`config.mk`:
```
export PLATFORM = ihp-sg13g2
export DESIGN_NAME = melody_sequencer
export DESIGN_NICKNAME = d
export VERILOG_FILES = /design/src/rtl/melody_sequencer.sv
export SDC_FILE = /design/constraint.sdc
export NUM_CORES = 1
export LEC_CHECK = 0
export BUFFER_PORTS_ARGS = -buffer_cell sg13g2_buf_2
export CORE_MARGIN = 20
export CORE_UTILIZATION = 38
export DETAILED_ROUTE_END_ITERATION = 10
export GPL_ROUTABILITY_DRIVEN = 0
export GPL_TIMING_DRIVEN = 0
export PLACE_DENSITY_LB_ADDON = 0.1
export SLEW_MARGIN = 20
export SYNTH_ARGS = -nofsm -noshare
export SYNTH_HDL_FRONTEND = slang
export SYNTH_SLANG_ARGS = --single-unit
```
`constraint.sdc`:
```
create_clock -name clk_i -period 4 [get_ports clk_i]
set_input_delay 0 -clock clk_i [delete_from_list [all_inputs] [get_ports clk_i]]
set_output_delay 0 -clock clk_i [all_outputs]
set_load 0.01 [all_outputs]
```
`src/rtl/melody_sequencer.sv`:
```
// melody_sequencer
//   Plays a melody by stepping a note index through an external combinational
//   note ROM and turning each divider value into a square-wave tone. Every
//   note lasts STEP_CYCLES clocks, and the last GAP_CYCLES of each step are
//   silent so that repeated notes stay articulated. Playback can be started,
//   stopped and paused, and it either ends after one pass or loops.
//
// Ports
//   clk_i            system clock
//   rst_i            synchronous reset, active-high
//   start_i          pulse: (re)start playback at note 0
//   stop_i           pulse: abort playback and go idle
//   pause_i          level: freeze step and tone counters; output is silent
//   loop_i           level: sampled at the end of the last step, 1 = wrap to note 0
//   divider_value_i  ROM data for note_index_o (tone half-period, 0 = rest)
//   note_index_o     current ROM address (registered)
//   tone_o           square-wave audio output (registered)
//   busy_o           1 while playing
//   done_o           1-cycle pulse when a one-shot pass ends naturally
module melody_sequencer #(
    parameter int BW          = 16,
    parameter int NOTES       = 64,
    parameter int IDX_W       = 6,
    parameter int STEP_CYCLES = 1500000,
    parameter int GAP_CYCLES  = 150000
) (
    input  logic             clk_i,
    input  logic             rst_i,
    input  logic             start_i,
    input  logic             stop_i,
    input  logic             pause_i,
    input  logic             loop_i,
    input  logic [BW-1:0]    divider_value_i,
    output logic [IDX_W-1:0] note_index_o,
    output logic             tone_o,
    output logic             busy_o,
    output logic             done_o
);

    localparam int SC_W = (STEP_CYCLES > 1) ? $clog2(STEP_CYCLES) : 1;

    localparam logic [SC_W-1:0]  STEP_LAST   = SC_W'(STEP_CYCLES - 1);
    // One bit wider so that GAP_CYCLES = 0 with a power-of-two step length
    // does not truncate the audible limit to zero.
    localparam logic [SC_W:0]    AUDIBLE_END = (SC_W + 1)'(STEP_CYCLES - GAP_CYCLES);
    localparam logic [IDX_W-1:0] IDX_LAST    = IDX_W'(NOTES - 1);

    typedef enum logic [0:0] {
        ST_IDLE = 1'b0,
        ST_PLAY = 1'b1
    } state_t;

    state_t           state_q;
    logic [IDX_W-1:0] idx_q;
    logic [SC_W-1:0]  step_cnt_q;
    logic [BW-1:0]    tone_cnt_q;
    logic [BW-1:0]    div_q;
    logic             tone_q;
    logic             tone_o_q;
    logic             done_q;

    logic             step_wrap_s;
    logic             last_note_s;
    logic             tone_hit_s;
    logic             tone_o_d;

    // Decode step/tone boundaries and the next audible output level.
    always_comb begin
        step_wrap_s = (step_cnt_q == STEP_LAST);
        last_note_s = (idx_q == IDX_LAST);
        if (div_q != {BW{1'b0}}) begin
            tone_hit_s = (tone_cnt_q == (div_q - {{(BW-1){1'b0}}, 1'b1}));
        end else begin
            tone_hit_s = 1'b0;
        end
        // The square wave is audible only while playing, unpaused, not a rest
        // and before the articulation gap; stop silences it at once.
        tone_o_d = tone_q
                 && (div_q != {BW{1'b0}})
                 && ({1'b0, step_cnt_q} < AUDIBLE_END)
                 && !pause_i
                 && !stop_i
                 && (state_q == ST_PLAY);
    end

    // Playback FSM with step counter, tone generator and registered outputs.
    always_ff @(posedge clk_i) begin
        if (rst_i) begin
            state_q    <= ST_IDLE;
            idx_q      <= {IDX_W{1'b0}};
            step_cnt_q <= {SC_W{1'b0}};
            tone_cnt_q <= {BW{1'b0}};
            div_q      <= {BW{1'b0}};
            tone_q     <= 1'b0;
            tone_o_q   <= 1'b0;
            done_q     <= 1'b0;
        end else if (stop_i) begin
            state_q    <= ST_IDLE;
            idx_q      <= {IDX_W{1'b0}};
            step_cnt_q <= {SC_W{1'b0}};
            tone_cnt_q <= {BW{1'b0}};
            div_q      <= {BW{1'b0}};
            tone_q     <= 1'b0;
            tone_o_q   <= 1'b0;
            done_q     <= 1'b0;
        end else if (start_i) begin
            // Restart looks exactly like a fresh start from idle; the first
            // step cycle then loads the divider for note 0.
            state_q    <= ST_PLAY;
            idx_q      <= {IDX_W{1'b0}};
            step_cnt_q <= {SC_W{1'b0}};
            tone_cnt_q <= {BW{1'b0}};
            div_q      <= {BW{1'b0}};
            tone_q     <= 1'b0;
            tone_o_q   <= tone_o_d;
            done_q     <= 1'b0;
        end else begin
            case (state_q)
                ST_IDLE: begin
                    tone_o_q <= 1'b0;
                    done_q   <= 1'b0;
                end
                ST_PLAY: begin
                    tone_o_q <= tone_o_d;
                    done_q   <= 1'b0;
                    if (!pause_i) begin
                        // Tone generator: reload at the start of every step,
                        // otherwise count half-periods of the current note.
                        if (step_cnt_q == {SC_W{1'b0}}) begin
                            div_q      <= divider_value_i;
                            tone_cnt_q <= {BW{1'b0}};
                            tone_q     <= 1'b0;
                        end else if (div_q != {BW{1'b0}}) begin
                            if (tone_hit_s) begin
                                tone_cnt_q <= {BW{1'b0}};
                                tone_q     <= ~tone_q;
                            end else begin
                                tone_cnt_q <= tone_cnt_q + {{(BW-1){1'b0}}, 1'b1};
                            end
                        end else begin
                            tone_cnt_q <= {BW{1'b0}};
                        end

                        // Step sequencing; the end of the last step either
                        // wraps (loop) or finishes the pass.
                        if (step_wrap_s) begin
                            step_cnt_q <= {SC_W{1'b0}};
                            if (last_note_s) begin
                                idx_q <= {IDX_W{1'b0}};
                                if (!loop_i) begin
                                    state_q    <= ST_IDLE;
                                    div_q      <= {BW{1'b0}};
                                    tone_cnt_q <= {BW{1'b0}};
                                    tone_q     <= 1'b0;
                                    done_q     <= 1'b1;
                                end
                            end else begin
                                idx_q <= idx_q + {{(IDX_W-1){1'b0}}, 1'b1};
                            end
                        end else begin
                            step_cnt_q <= step_cnt_q + {{(SC_W-1){1'b0}}, 1'b1};
                        end
                    end
                end
                default: begin
                    state_q    <= ST_IDLE;
                    idx_q      <= {IDX_W{1'b0}};
                    step_cnt_q <= {SC_W{1'b0}};
                    tone_cnt_q <= {BW{1'b0}};
                    div_q      <= {BW{1'b0}};
                    tone_q     <= 1'b0;
                    tone_o_q   <= 1'b0;
                    done_q     <= 1'b0;
                end
            endcase
        end
    end

    assign note_index_o = idx_q;
    assign tone_o       = tone_o_q;
    assign busy_o       = (state_q == ST_PLAY);
    assign done_o       = done_q;

endmodule

```
==> metrics.txt, run 1 <==
status=complete, but fails checks; failing checks=fanout limit; commonest non-fill, non-tap cells in the layout=dfrbpq_1 (63), tiehi (63), nor2_1 (59); Final HPWL DP=8.64 mm; GRT Total Usage=5.73%; IO Count=31; Worst-Skew Late Latency=330 ps; Worst path max stage delay=280 ps; post-synthesis mux area share=0.576%; share of the synthesized area in the top cell type=49.0%; largest family of logic cells by synthesized area=simple AND/OR/NAND/NOR gates; Rows=33; core area=16000 µm²; Buffers on Ports=30; Nets=535; final instance area=7830 µm²; critical path's slowest cell=nand3_1; Worst slew margin=80.5%; Detailed Route WL=11.3 mm; placed cell area=7090 µm²; Main synth FF type=dfrbpq_1; WL/cell=22.1 µm; area grow syn2layout=24.2%; CP required=4210 ps; Critical Path Start Type=register; r2r setup slk=1910 ps; global-route wire length before repair=18.4 mm; max-cap check violation count=0; multi-input logic area=3060 µm²; grt total ovfl=0; Setup TNS=0 ps; Leakage=545 nW; vias in the first global route=3014; Pint=1.18 mW; Metal3 wire length=5.58 mm; Switch Pwr=0.202 mW; Hold/Removal Path Class=input port to register; Power Total=1.38 mW; CTS clk-pin slew, worst paths=30 ps; sequential fraction of the synthesis area=49.0%; Yosys cell types=35; worst hold stages=5; antenna viol nets, final=0; initial DRC count=110; crit path cell chain=nor4_2 > nand3_1 > xnor2_1 > a221oi_1 > nand4_1 > o21ai_1 > buf_4 > buf_16 > buf_1 > nor2_2; compound-cell area share of the yosys netlist=7.85%; max-fanout violation count=1; Reg2Reg Launch Point=div_q[0]$_SDFFE_PP0P_; CP Max Fanout=8; part of the power in combinational logic=3.6%; Clock Skews=4.08 ps; wire length on Metal4=53 µm; Hold Path Sink=div_q[3]$_SDFFE_PP0P_; Chip Height=169 µm; hold_ws=61.8 ps; simple-gate portion of the synthesized area=27.8%; Initial Util=39.3%; VDD IR max=2.80 mV; R2R cell count=10; Layout fillers=956; sequential power share=61.8%; mean post-synth cell area=16.9 µm²; leading area contributor after synthesis=dfrbpq_1; Vias/cell=5.40; number of gates resized after cts=0; yosys warns=1; CTS tree=done; Worst Tran Pin Value=488 ps; Sequential Area=3090 µm²; f_max=480 MHz; die footprint=28500 µm²; ANT cells=0; synthesized area=6310 µm²; share of post-route cells with drive strength above 1=13.5%; H-tree levels=4; drt pass-1 iters=4; final hold vios=0; initial antenna violation count=0; clock root buffer=buf_4; Max Slew Vio Count=0; crit path DAT=2290 ps; CTS sink count=63; DRC errors left=0; crit path kind=register to register; Synth Instances=372; switching portion of total power=14.6%; cts bufs inserted=17; Worst R2R End=tone_cnt_q[7]$_SDFFE_PP0P_; # setup viols final=0; clock share of power=34.6%; Via Count=2764; Area contributors post-synth=dfrbpq_1 (49%), xor2_1 (6.9%), nor2_1 (6.8%); largest net degree at the start of global routing=17; Post-CTS Setup Bufs=0; die width=169 µm; post-synthesis xor/xnor area fraction=12.2%; Tcrit/Tclk final=52.1%; fin crit period=2090 ps; Metal2 WL=5.71 mm; setup repair after global routing missed its margin=no; Max clock buf depth=2; Cell Pwr Density=177 nW/µm²; FF+latch count, synth=63; tap cells=0; critical path endpoint category=register; Hold Crit Start=start_i
==> cell families after synthesis <==
| group | Yosys count |
|---|---|
| other cells | 1 |
| simple gates | 191 |
| flops | 63 |
| xor+xnor | 53 |
| buf+inv | 15 |
| compound gates | 47 |
| mux | 2 |
==> flip-flops by register name, indices dropped and copies added (netlist names) <==
name,cells
tone_o,1
div_q,16
note_index_o,6
tone_q,1
tone_cnt_q,16
done_o,1
step_cnt_q,21
busy_o,1
==> synth_stat cells, types with 3 or more instances <==
library cell / instances
o21ai_1: 10
buf_1: 5
nor4_1: 11
and3_1: 5
xnor2_1: 23
a221oi_1: 3
a22oi_1: 19
nand2_1: 23
dfrbpq_1: 63
nand2b_1: 4
and2_1: 12
a21oi_1: 10
nor3_1: 11
nand4_1: 12
inv_1: 5
xor2_1: 30
or2_1: 4
nand3b_1: 3
a21o_1: 5
nand3_1: 16
nor2_2: 11
and4_1: 3
nor2b_1: 7
nor2_1: 59
==> power by group through the flow <==
| stage | clock, mW | sequential (mW) | combinational (mW) |
|---|---|---|---|
| 2_1_floorplan | 0 | 0.863 | 0.0229 |
| 3_3_place_gp | 0 | 0.863 | 0.0357 |
| 3_5_place_dp | 0 | 0.863 | 0.0378 |
| 4_1_cts | 0.490 | 0.854 | 0.0497 |
| 5_1_grt | 0.515 | 0.854 | 0.0554 |
| 6_report | 0.478 | 0.855 | 0.0501 |
==> per-stage QoR <==
| stage | util (%) | worst slack [ps] | instances |
|---|---|---|---|
| finish | 48.8 | 1910 | 512 |
| global route | 48.8 | 1620 | 512 |
| CTS | 48.8 | 1850 | 512 |
| detailed placement | 44.2 | 1880 | 473 |
| global placement | 43.8 | 2160 | 464 |
| floorplan | - | 2510 | 434 |
==> worst max-delay path: cells and delay by family, from the launching register on <==
| family | cells | cell delay (ps) |
|---|---|---|
| compound gates | 2 | 280 |
| xor+xnor | 1 | 160 |
| buf+inv | 3 | 450 |
| flops | 1 | 240 |
| simple gates | 4 | 830 |
==> metal layers <==
| metal | share of wire (%) | global-route usage (%) |
|---|---|---|
| Metal4 | 0.47 | 0 |
| Metal3 | 49 | 9.97 |
| Metal2 | 50 | 13.3 |
| Metal5 | 0 | 0 |
==> worst max path at each step <==
stage / from / endpoint / slack [ps]
floorplan: div_q[1]$_SDFFE_PP0P_ / tone_cnt_q[4]$_SDFFE_PP0P_ / 2510
global placement: div_q[1]$_SDFFE_PP0P_ / tone_cnt_q[0]$_SDFFE_PP0P_ / 2160
detailed placement: div_q[0]$_SDFFE_PP0P_ / tone_cnt_q[0]$_SDFFE_PP0P_ / 1880
CTS: div_q[0]$_SDFFE_PP0P_ / tone_cnt_q[7]$_SDFFE_PP0P_ / 1850
global route: div_q[1]$_SDFFE_PP0P_ / tone_cnt_q[7]$_SDFFE_PP0P_ / 1620
finish: div_q[0]$_SDFFE_PP0P_ / tone_cnt_q[7]$_SDFFE_PP0P_ / 1910
==> area by class of cell <==
| type | instances | share of cell area (%) |
|---|---|---|
| inverter | 5 | 0.347 |
| clock buffer | 17 | 5.00 |
| timing repair buffer | 60 | 8.69 |
| sequential | 63 | 39.4 |
| buffer | 10 | 1.64 |
| clock inverter | 1 | 0.0695 |
| tie | 63 | 5.84 |
| multi-input combinational | 293 | 39.0 |
==> timing repair <==
item	in CTS	in global routing
setup endpoints to repair	0	0
endpoints found under the hold margin	19	0
hold buffers	21	0
(Power assumes the default switching activity.)
==> inputs of run 2 (changes only) <==
Settings changed: ABC_AREA set to 1.
Clock period 4 ns to 2.1 ns, I/O delays scaled along.
==> metrics.txt, run 2 <==
max-fanout violation count=1; Main synth FF type=dfrbpq_1; synth cell count leaders=nand2_1 (112), dfrbpq_1 (63), inv_1 (57), nor2_1 (57), nand3_1 (37); Leakage=571 nW; Final HPWL DP=10.4 mm; hold_ws=74.4 ps; synthesized area=6870 µm²; Yosys cell types=30; critical path endpoint category=register; vias in the first global route=3590; Placed Instances=619; CTS sink count=63; largest family of logic cells by synthesized area=simple AND/OR/NAND/NOR gates; Vias/cell=5.37; share of the synthesized area in the top cell type=44.9%; initial DRC count=125; DRC errors left=0; area grow syn2layout=24.2%; share of post-route cells with drive strength above 1=12.4%; Cell Pwr Density=314 nW/µm²; commonest non-fill, non-tap cells in the layout=nand2_1 (112), tiehi (63), dfrbpq_1 (61); # setup viols final=0; simple-gate portion of the synthesized area=35.6%; r2r setup slk=170 ps; H-tree levels=4; Chip Height=174 µm; most common cell after layout, fill and taps aside=nand2_1; Critical Path Start Type=register; Initial Util=39.9%; GRT Total Usage=6.13%; Worst path max stage delay=240 ps; die footprint=30400 µm²; Rows=34; Tcrit/Tclk final=91.9%; f_max=518 MHz; biggest regs=step_cnt_q (21), div_q (16), tone_cnt_q (16); WL/cell=20.0 µm; VDD IR max=10.0 mV; Worst slew margin=84.8%; status=complete, but fails checks; CTS clk-pin slew, worst paths=30 ps; post-synthesis mux area share=0%; largest net degree at the start of global routing=17; final instance area=8540 µm²; Via Count=3590; global-route wire length before repair=21.7 mm; leading area contributor after synthesis=dfrbpq_1; cell with the most instances after synthesis=nand2_1; Reg with most FFs=step_cnt_q; FF+latch count, synth=63; Synth Instances=513; Worst-Skew Late Latency=330 ps; mean post-synth cell area=13.4 µm²; die width=174 µm; Detailed Route WL=13.3 mm; Max clock buf depth=2; CP dominant cell by count=nand2_1; CP Max Fanout=8; Hold/Removal Path Class=input port to register; drt pass-1 iters=4; crit path DAT=2130 ps; Area contributors post-synth=dfrbpq_1 (45%), nand2_1 (12%), nor2_1 (6.0%); Buffers on Ports=30; critical path's slowest cell=nor4_2; crit path cell chain=nand2_1 > nor3_1 > nand4_1 > nor4_2 > nand2_1 > buf_1 > buf_2 > nand2_1 > nand2_1 > inv_2 > buf_1 > buf_1 > a21oi_1; crit path kind=register to register; grt total ovfl=0; fin crit period=1930 ps; yosys warns=1; post-synthesis xor/xnor area fraction=2.32%; ANT cells=0; Setup TNS=0 ps; IO Count=31; Worst Tran Pin Value=382 ps; sequential fraction of the synthesis area=44.9%; Clock Skews=5.42 ps; clock root buffer=buf_4; final non-filler cell total=668; CP required=2300 ps; placed cell area=7700 µm²; cts bufs inserted=17; tap cells=0; Nets=691; compound-cell area share of the yosys netlist=10.5%; max reg flops=21; max-cap check violation count=0; Power Total=2.68 mW; core area=17200 µm²; initial antenna violation count=0; Max Slew Vio Count=0; antenna viol nets, final=0; final hold vios=0; failing checks=fanout limit; CTS tree=done
-- run 2: cell count changes after synthesis, moves of 21 or more --
cell | previous run | this run
nor3_1 | 11 | 32
a21oi_1 | 10 | 35
nand3_1 | 16 | 37
xor2_1 | 30 | 3
inv_1 | 5 | 57
nand2_1 | 23 | 112
-- run 2: worst max-delay path, delay by kind of cell (launching register included) --
| family | cells | cell delay [ps] |
|---|---|---|
| AO/OA/AOI/OAI | 1 | 100 |
| buffers and inverters | 5 | 720 |
| flip-flops | 1 | 210 |
| AND/OR/NAND/NOR | 7 | 770 |
-- run 2: worst paths after layout --
kind / startpoint / cells past startpoint / endpoint
setup reg to reg: step_cnt_q[13]$_SDFFE_PP0P_ / 13 / div_q[14]$_SDFFE_PP0P_
setup / recovery: step_cnt_q[13]$_SDFFE_PP0P_ / 13 / div_q[14]$_SDFFE_PP0P_
hold / removal: pause_i / 5 / done_o$_SDFF_PP0_
hold reg to reg: tone_q$_SDFFE_PP0P_ / 2 / tone_q$_SDFFE_PP0P_
-- run 2: timing repair --
item	CTS	global route
hold buffers	20	0
gates cloned	0	0
gates resized for setup	2	6
pin swaps	3	6
endpoints found under the setup margin	16	18
endpoints found under the hold margin	18	0
setup buffers	4	7
-- run 2: cell families after synthesis --
group / Yosys count
other: 1
DFF: 63
and+or+nand+nor: 293
buffers and inverters: 73
AOI/OAI and AO/OA: 72
xor gates and xnor gates: 11
-- run 2: final cells by class --
cell class              count  area [µm²]
inverters                  58         319
fillers                  1057        8670
clock inverters             1        5.44
repair buffers             75         798
tie cells                  63         457
flip-flops and latches     63        3090
multi-input cells         376        3350
plain buffers              15         131
clock buffers              17         392
-- run 2: report_power, final --
part	switching [mW]	internal (mW)	total [mW]
Combinational	0.0718	0.0571	0.129
Sequential	0.00205	1.63	1.63
Clock	0.349	0.574	0.923
-- run 2: per-stage QoR --
step | util, % | worst slack (ps)
after floorplan | - | 452
after global placement | 44.1 | 118
after detailed placement | 44.7 | -140
after CTS | 49.2 | 13.8
after global routing | 49.6 | -8.16
final | 49.6 | 169
-- run 2: per-layer routing --
metal	vias to the layer above	GRT usage [%]	wire, µm	share of wire (%)
Metal1	1984	-	-	-
Metal2	1559	15.3	7370	55
Metal3	47	9.85	5740	43
Metal4	0	0	236	1.8
Metal5	-	0	0	0
==> inputs of run 3 (changes only) <==
Settings changed: PLACE_DENSITY set to 0.52, PLACE_DENSITY_LB_ADDON 0.1 to unset.
==> metrics.txt, run 3 (synthesis results as in run 2) <==
IO Count=31; Worst Tran Pin Value=257 ps; multi-input logic area=3350 µm²; share of post-route cells with drive strength above 1=12.8%; wire length on Metal4=97 µm; core area=17200 µm²; Tcrit/Tclk final=91.5%; Hold Path Sink=tone_cnt_q[10]$_SDFFE_PP0P_; Max Slew Vio Count=0; # setup viols final=0; tap cells=0; part of the power in combinational logic=4.7%; worst hold stages=7; max-fanout violation count=1; R2R cell count=16; Initial Util=39.9%; CP Max Fanout=8; GRT Total Usage=6.18%; crit path DAT=2120 ps; Metal2 WL=7.29 mm; initial DRC count=127; Clock Skews=7.48 ps; initial antenna violation count=0; most common cell after layout, fill and taps aside=nand2_1; global-route wire length before repair=21.8 mm; Critical Path Start Type=register; drt pass-1 iters=4; final hold vios=0; Switch Pwr=0.425 mW; r2r setup slk=180 ps; Sequential Area=3090 µm²; DRC errors left=0; Leakage=576 nW; cts bufs inserted=17; Detailed Route WL=13.4 mm; Max clock buf depth=2; H-tree levels=4; Buf/Inv on CP=3; Chip Height=174 µm; Rows=34; delay-heaviest family, CP=simple AND/OR/NAND/NOR gates; critical path's slowest cell=dfrbpq_2; critical path endpoint category=register; CTS sink count=63; max reg flops=21; Placed Instances=619; CP dominant cell by count=nand2_2; status=complete, but fails checks; Hold Crit Start=rst_i; largest net degree at the start of global routing=17; CTS clk-pin slew, worst paths=30 ps; fin crit period=1920 ps; ANT cells=0; clock share of power=34.6%; Pint=2.26 mW; biggest regs=step_cnt_q (21), div_q (16), tone_cnt_q (16); antenna viol nets, final=0; commonest non-fill, non-tap cells in the layout=nand2_1 (112), tiehi (63), dfrbpq_1 (61); Cell Pwr Density=315 nW/µm²; die footprint=30400 µm²; Final HPWL DP=10.3 mm; Vias/cell=5.39; Layout fillers=1048; CTS tree=done; clock root buffer=buf_4; Worst-Skew Late Latency=330 ps; crit path kind=register to register; Reg with most FFs=step_cnt_q; Worst path max stage delay=210 ps; Reg2Reg Launch Point=div_q[1]$_SDFFE_PP0P_; setup ws final=178 ps; grt total ovfl=0; crit path cell chain=nor2_2 > nand4_1 > nor3_2 > nand4_1 > buf_2 > nor2_2 > nand3_1 > nand2_1 > nand2_2 > nand2_2 > and2_1 > nand2_2 > nand2_2 > buf_8 > buf_4 > a21oi_2; vias in the first global route=3701; Nets=687; Worst R2R End=tone_cnt_q[4]$_SDFFE_PP0P_; switching portion of total power=15.8%; setup repair after global routing missed its margin=no; Hold/Removal Path Class=input port to register; WL/cell=20.1 µm; failing checks=fanout limit; Worst slew margin=89.8%; VDD IR max=6.60 mV; area grow syn2layout=23.9%; Metal3 wire length=5.97 mm; die width=174 µm; Buffers on Ports=30; f_max=520 MHz; CP required=2300 ps; Power Total=2.68 mW; hold_ws=82.5 ps; sequential power share=60.7%; final non-filler cell total=664; Via Count=3580; uppermost routed layer=Metal4; max-cap check violation count=0; Place WS=-167 ps; Setup TNS=0 ps
## run 3: power groups by stage
stage | Clock (mW) | Sequential (mW) | Combinational [mW]
after CTS | 0.952 | 1.63 | 0.122
after global placement | 0 | 1.65 | 0.0952
after global routing | 1.01 | 1.63 | 0.142
final | 0.927 | 1.63 | 0.126
after floorplan | 0 | 1.64 | 0.0646
after detailed placement | 0 | 1.65 | 0.0987
## run 3: cell type report
type                            count  area share (%)
Tie cell                           63            5.37
Clock inverter                      1          0.0639
Timing Repair Buffer               71            9.06
Clock buffer                       17            4.60
Sequential cell                    63            36.3
Multi-Input combinational cell    376            39.3
Inverter                           58            3.75
Buffer                             15            1.53
## run 3: per-layer routing
| metal | vias up | GRT usage [%] |
|---|---|---|
| Metal3 | 34 | 10.2 |
| Metal5 | - | 0 |
| Metal1 | 1970 | - |
| Metal4 | 0 | 0 |
| Metal2 | 1576 | 15.1 |
## run 3: per-stage QoR
stage	utilization, %	cell area [µm²]
3_5_place_dp	44.7	7700
6_report	49.5	8510
4_1_cts	49.1	8440
2_1_floorplan	-	7320
5_1_grt	49.5	8510
3_3_place_gp	44.1	7600
## run 3: repair_timing
item                                    CTS  global route
hold endpoints to repair                 20             0
cloned                                    0             0
pin swaps                                 1             6
setup buffers                             1             6
gates resized for setup                   3             7
endpoints found under the setup margin   16            16
hold buffers                             20             0
## run 3: worst max-delay path by stage
stage | start | end | slack (ps) | cells past startpoint
after floorplan | div_q[0]$_SDFFE_PP0P_ | tone_cnt_q[1]$_SDFFE_PP0P_ | 450 | 14
after global placement | div_q[0]$_SDFFE_PP0P_ | tone_cnt_q[1]$_SDFFE_PP0P_ | 120 | 13
after detailed placement | div_q[0]$_SDFFE_PP0P_ | tone_cnt_q[4]$_SDFFE_PP0P_ | -170 | 15
after CTS | div_q[0]$_SDFFE_PP0P_ | tone_cnt_q[4]$_SDFFE_PP0P_ | 2 | 15
after global routing | div_q[1]$_SDFFE_PP0P_ | tone_cnt_q[3]$_SDFFE_PP0P_ | 6 | 16
final | div_q[1]$_SDFFE_PP0P_ | tone_cnt_q[4]$_SDFFE_PP0P_ | 180 | 16
## run 3: worst min-delay path: cells and delay by family
| kind | cells | cell delay (ps) |
|---|---|---|
| buffers and inverters | 3 | 200 |
| and+or+nand+nor | 3 | 140 |
| AOI/OAI and AO/OA | 1 | 30 |
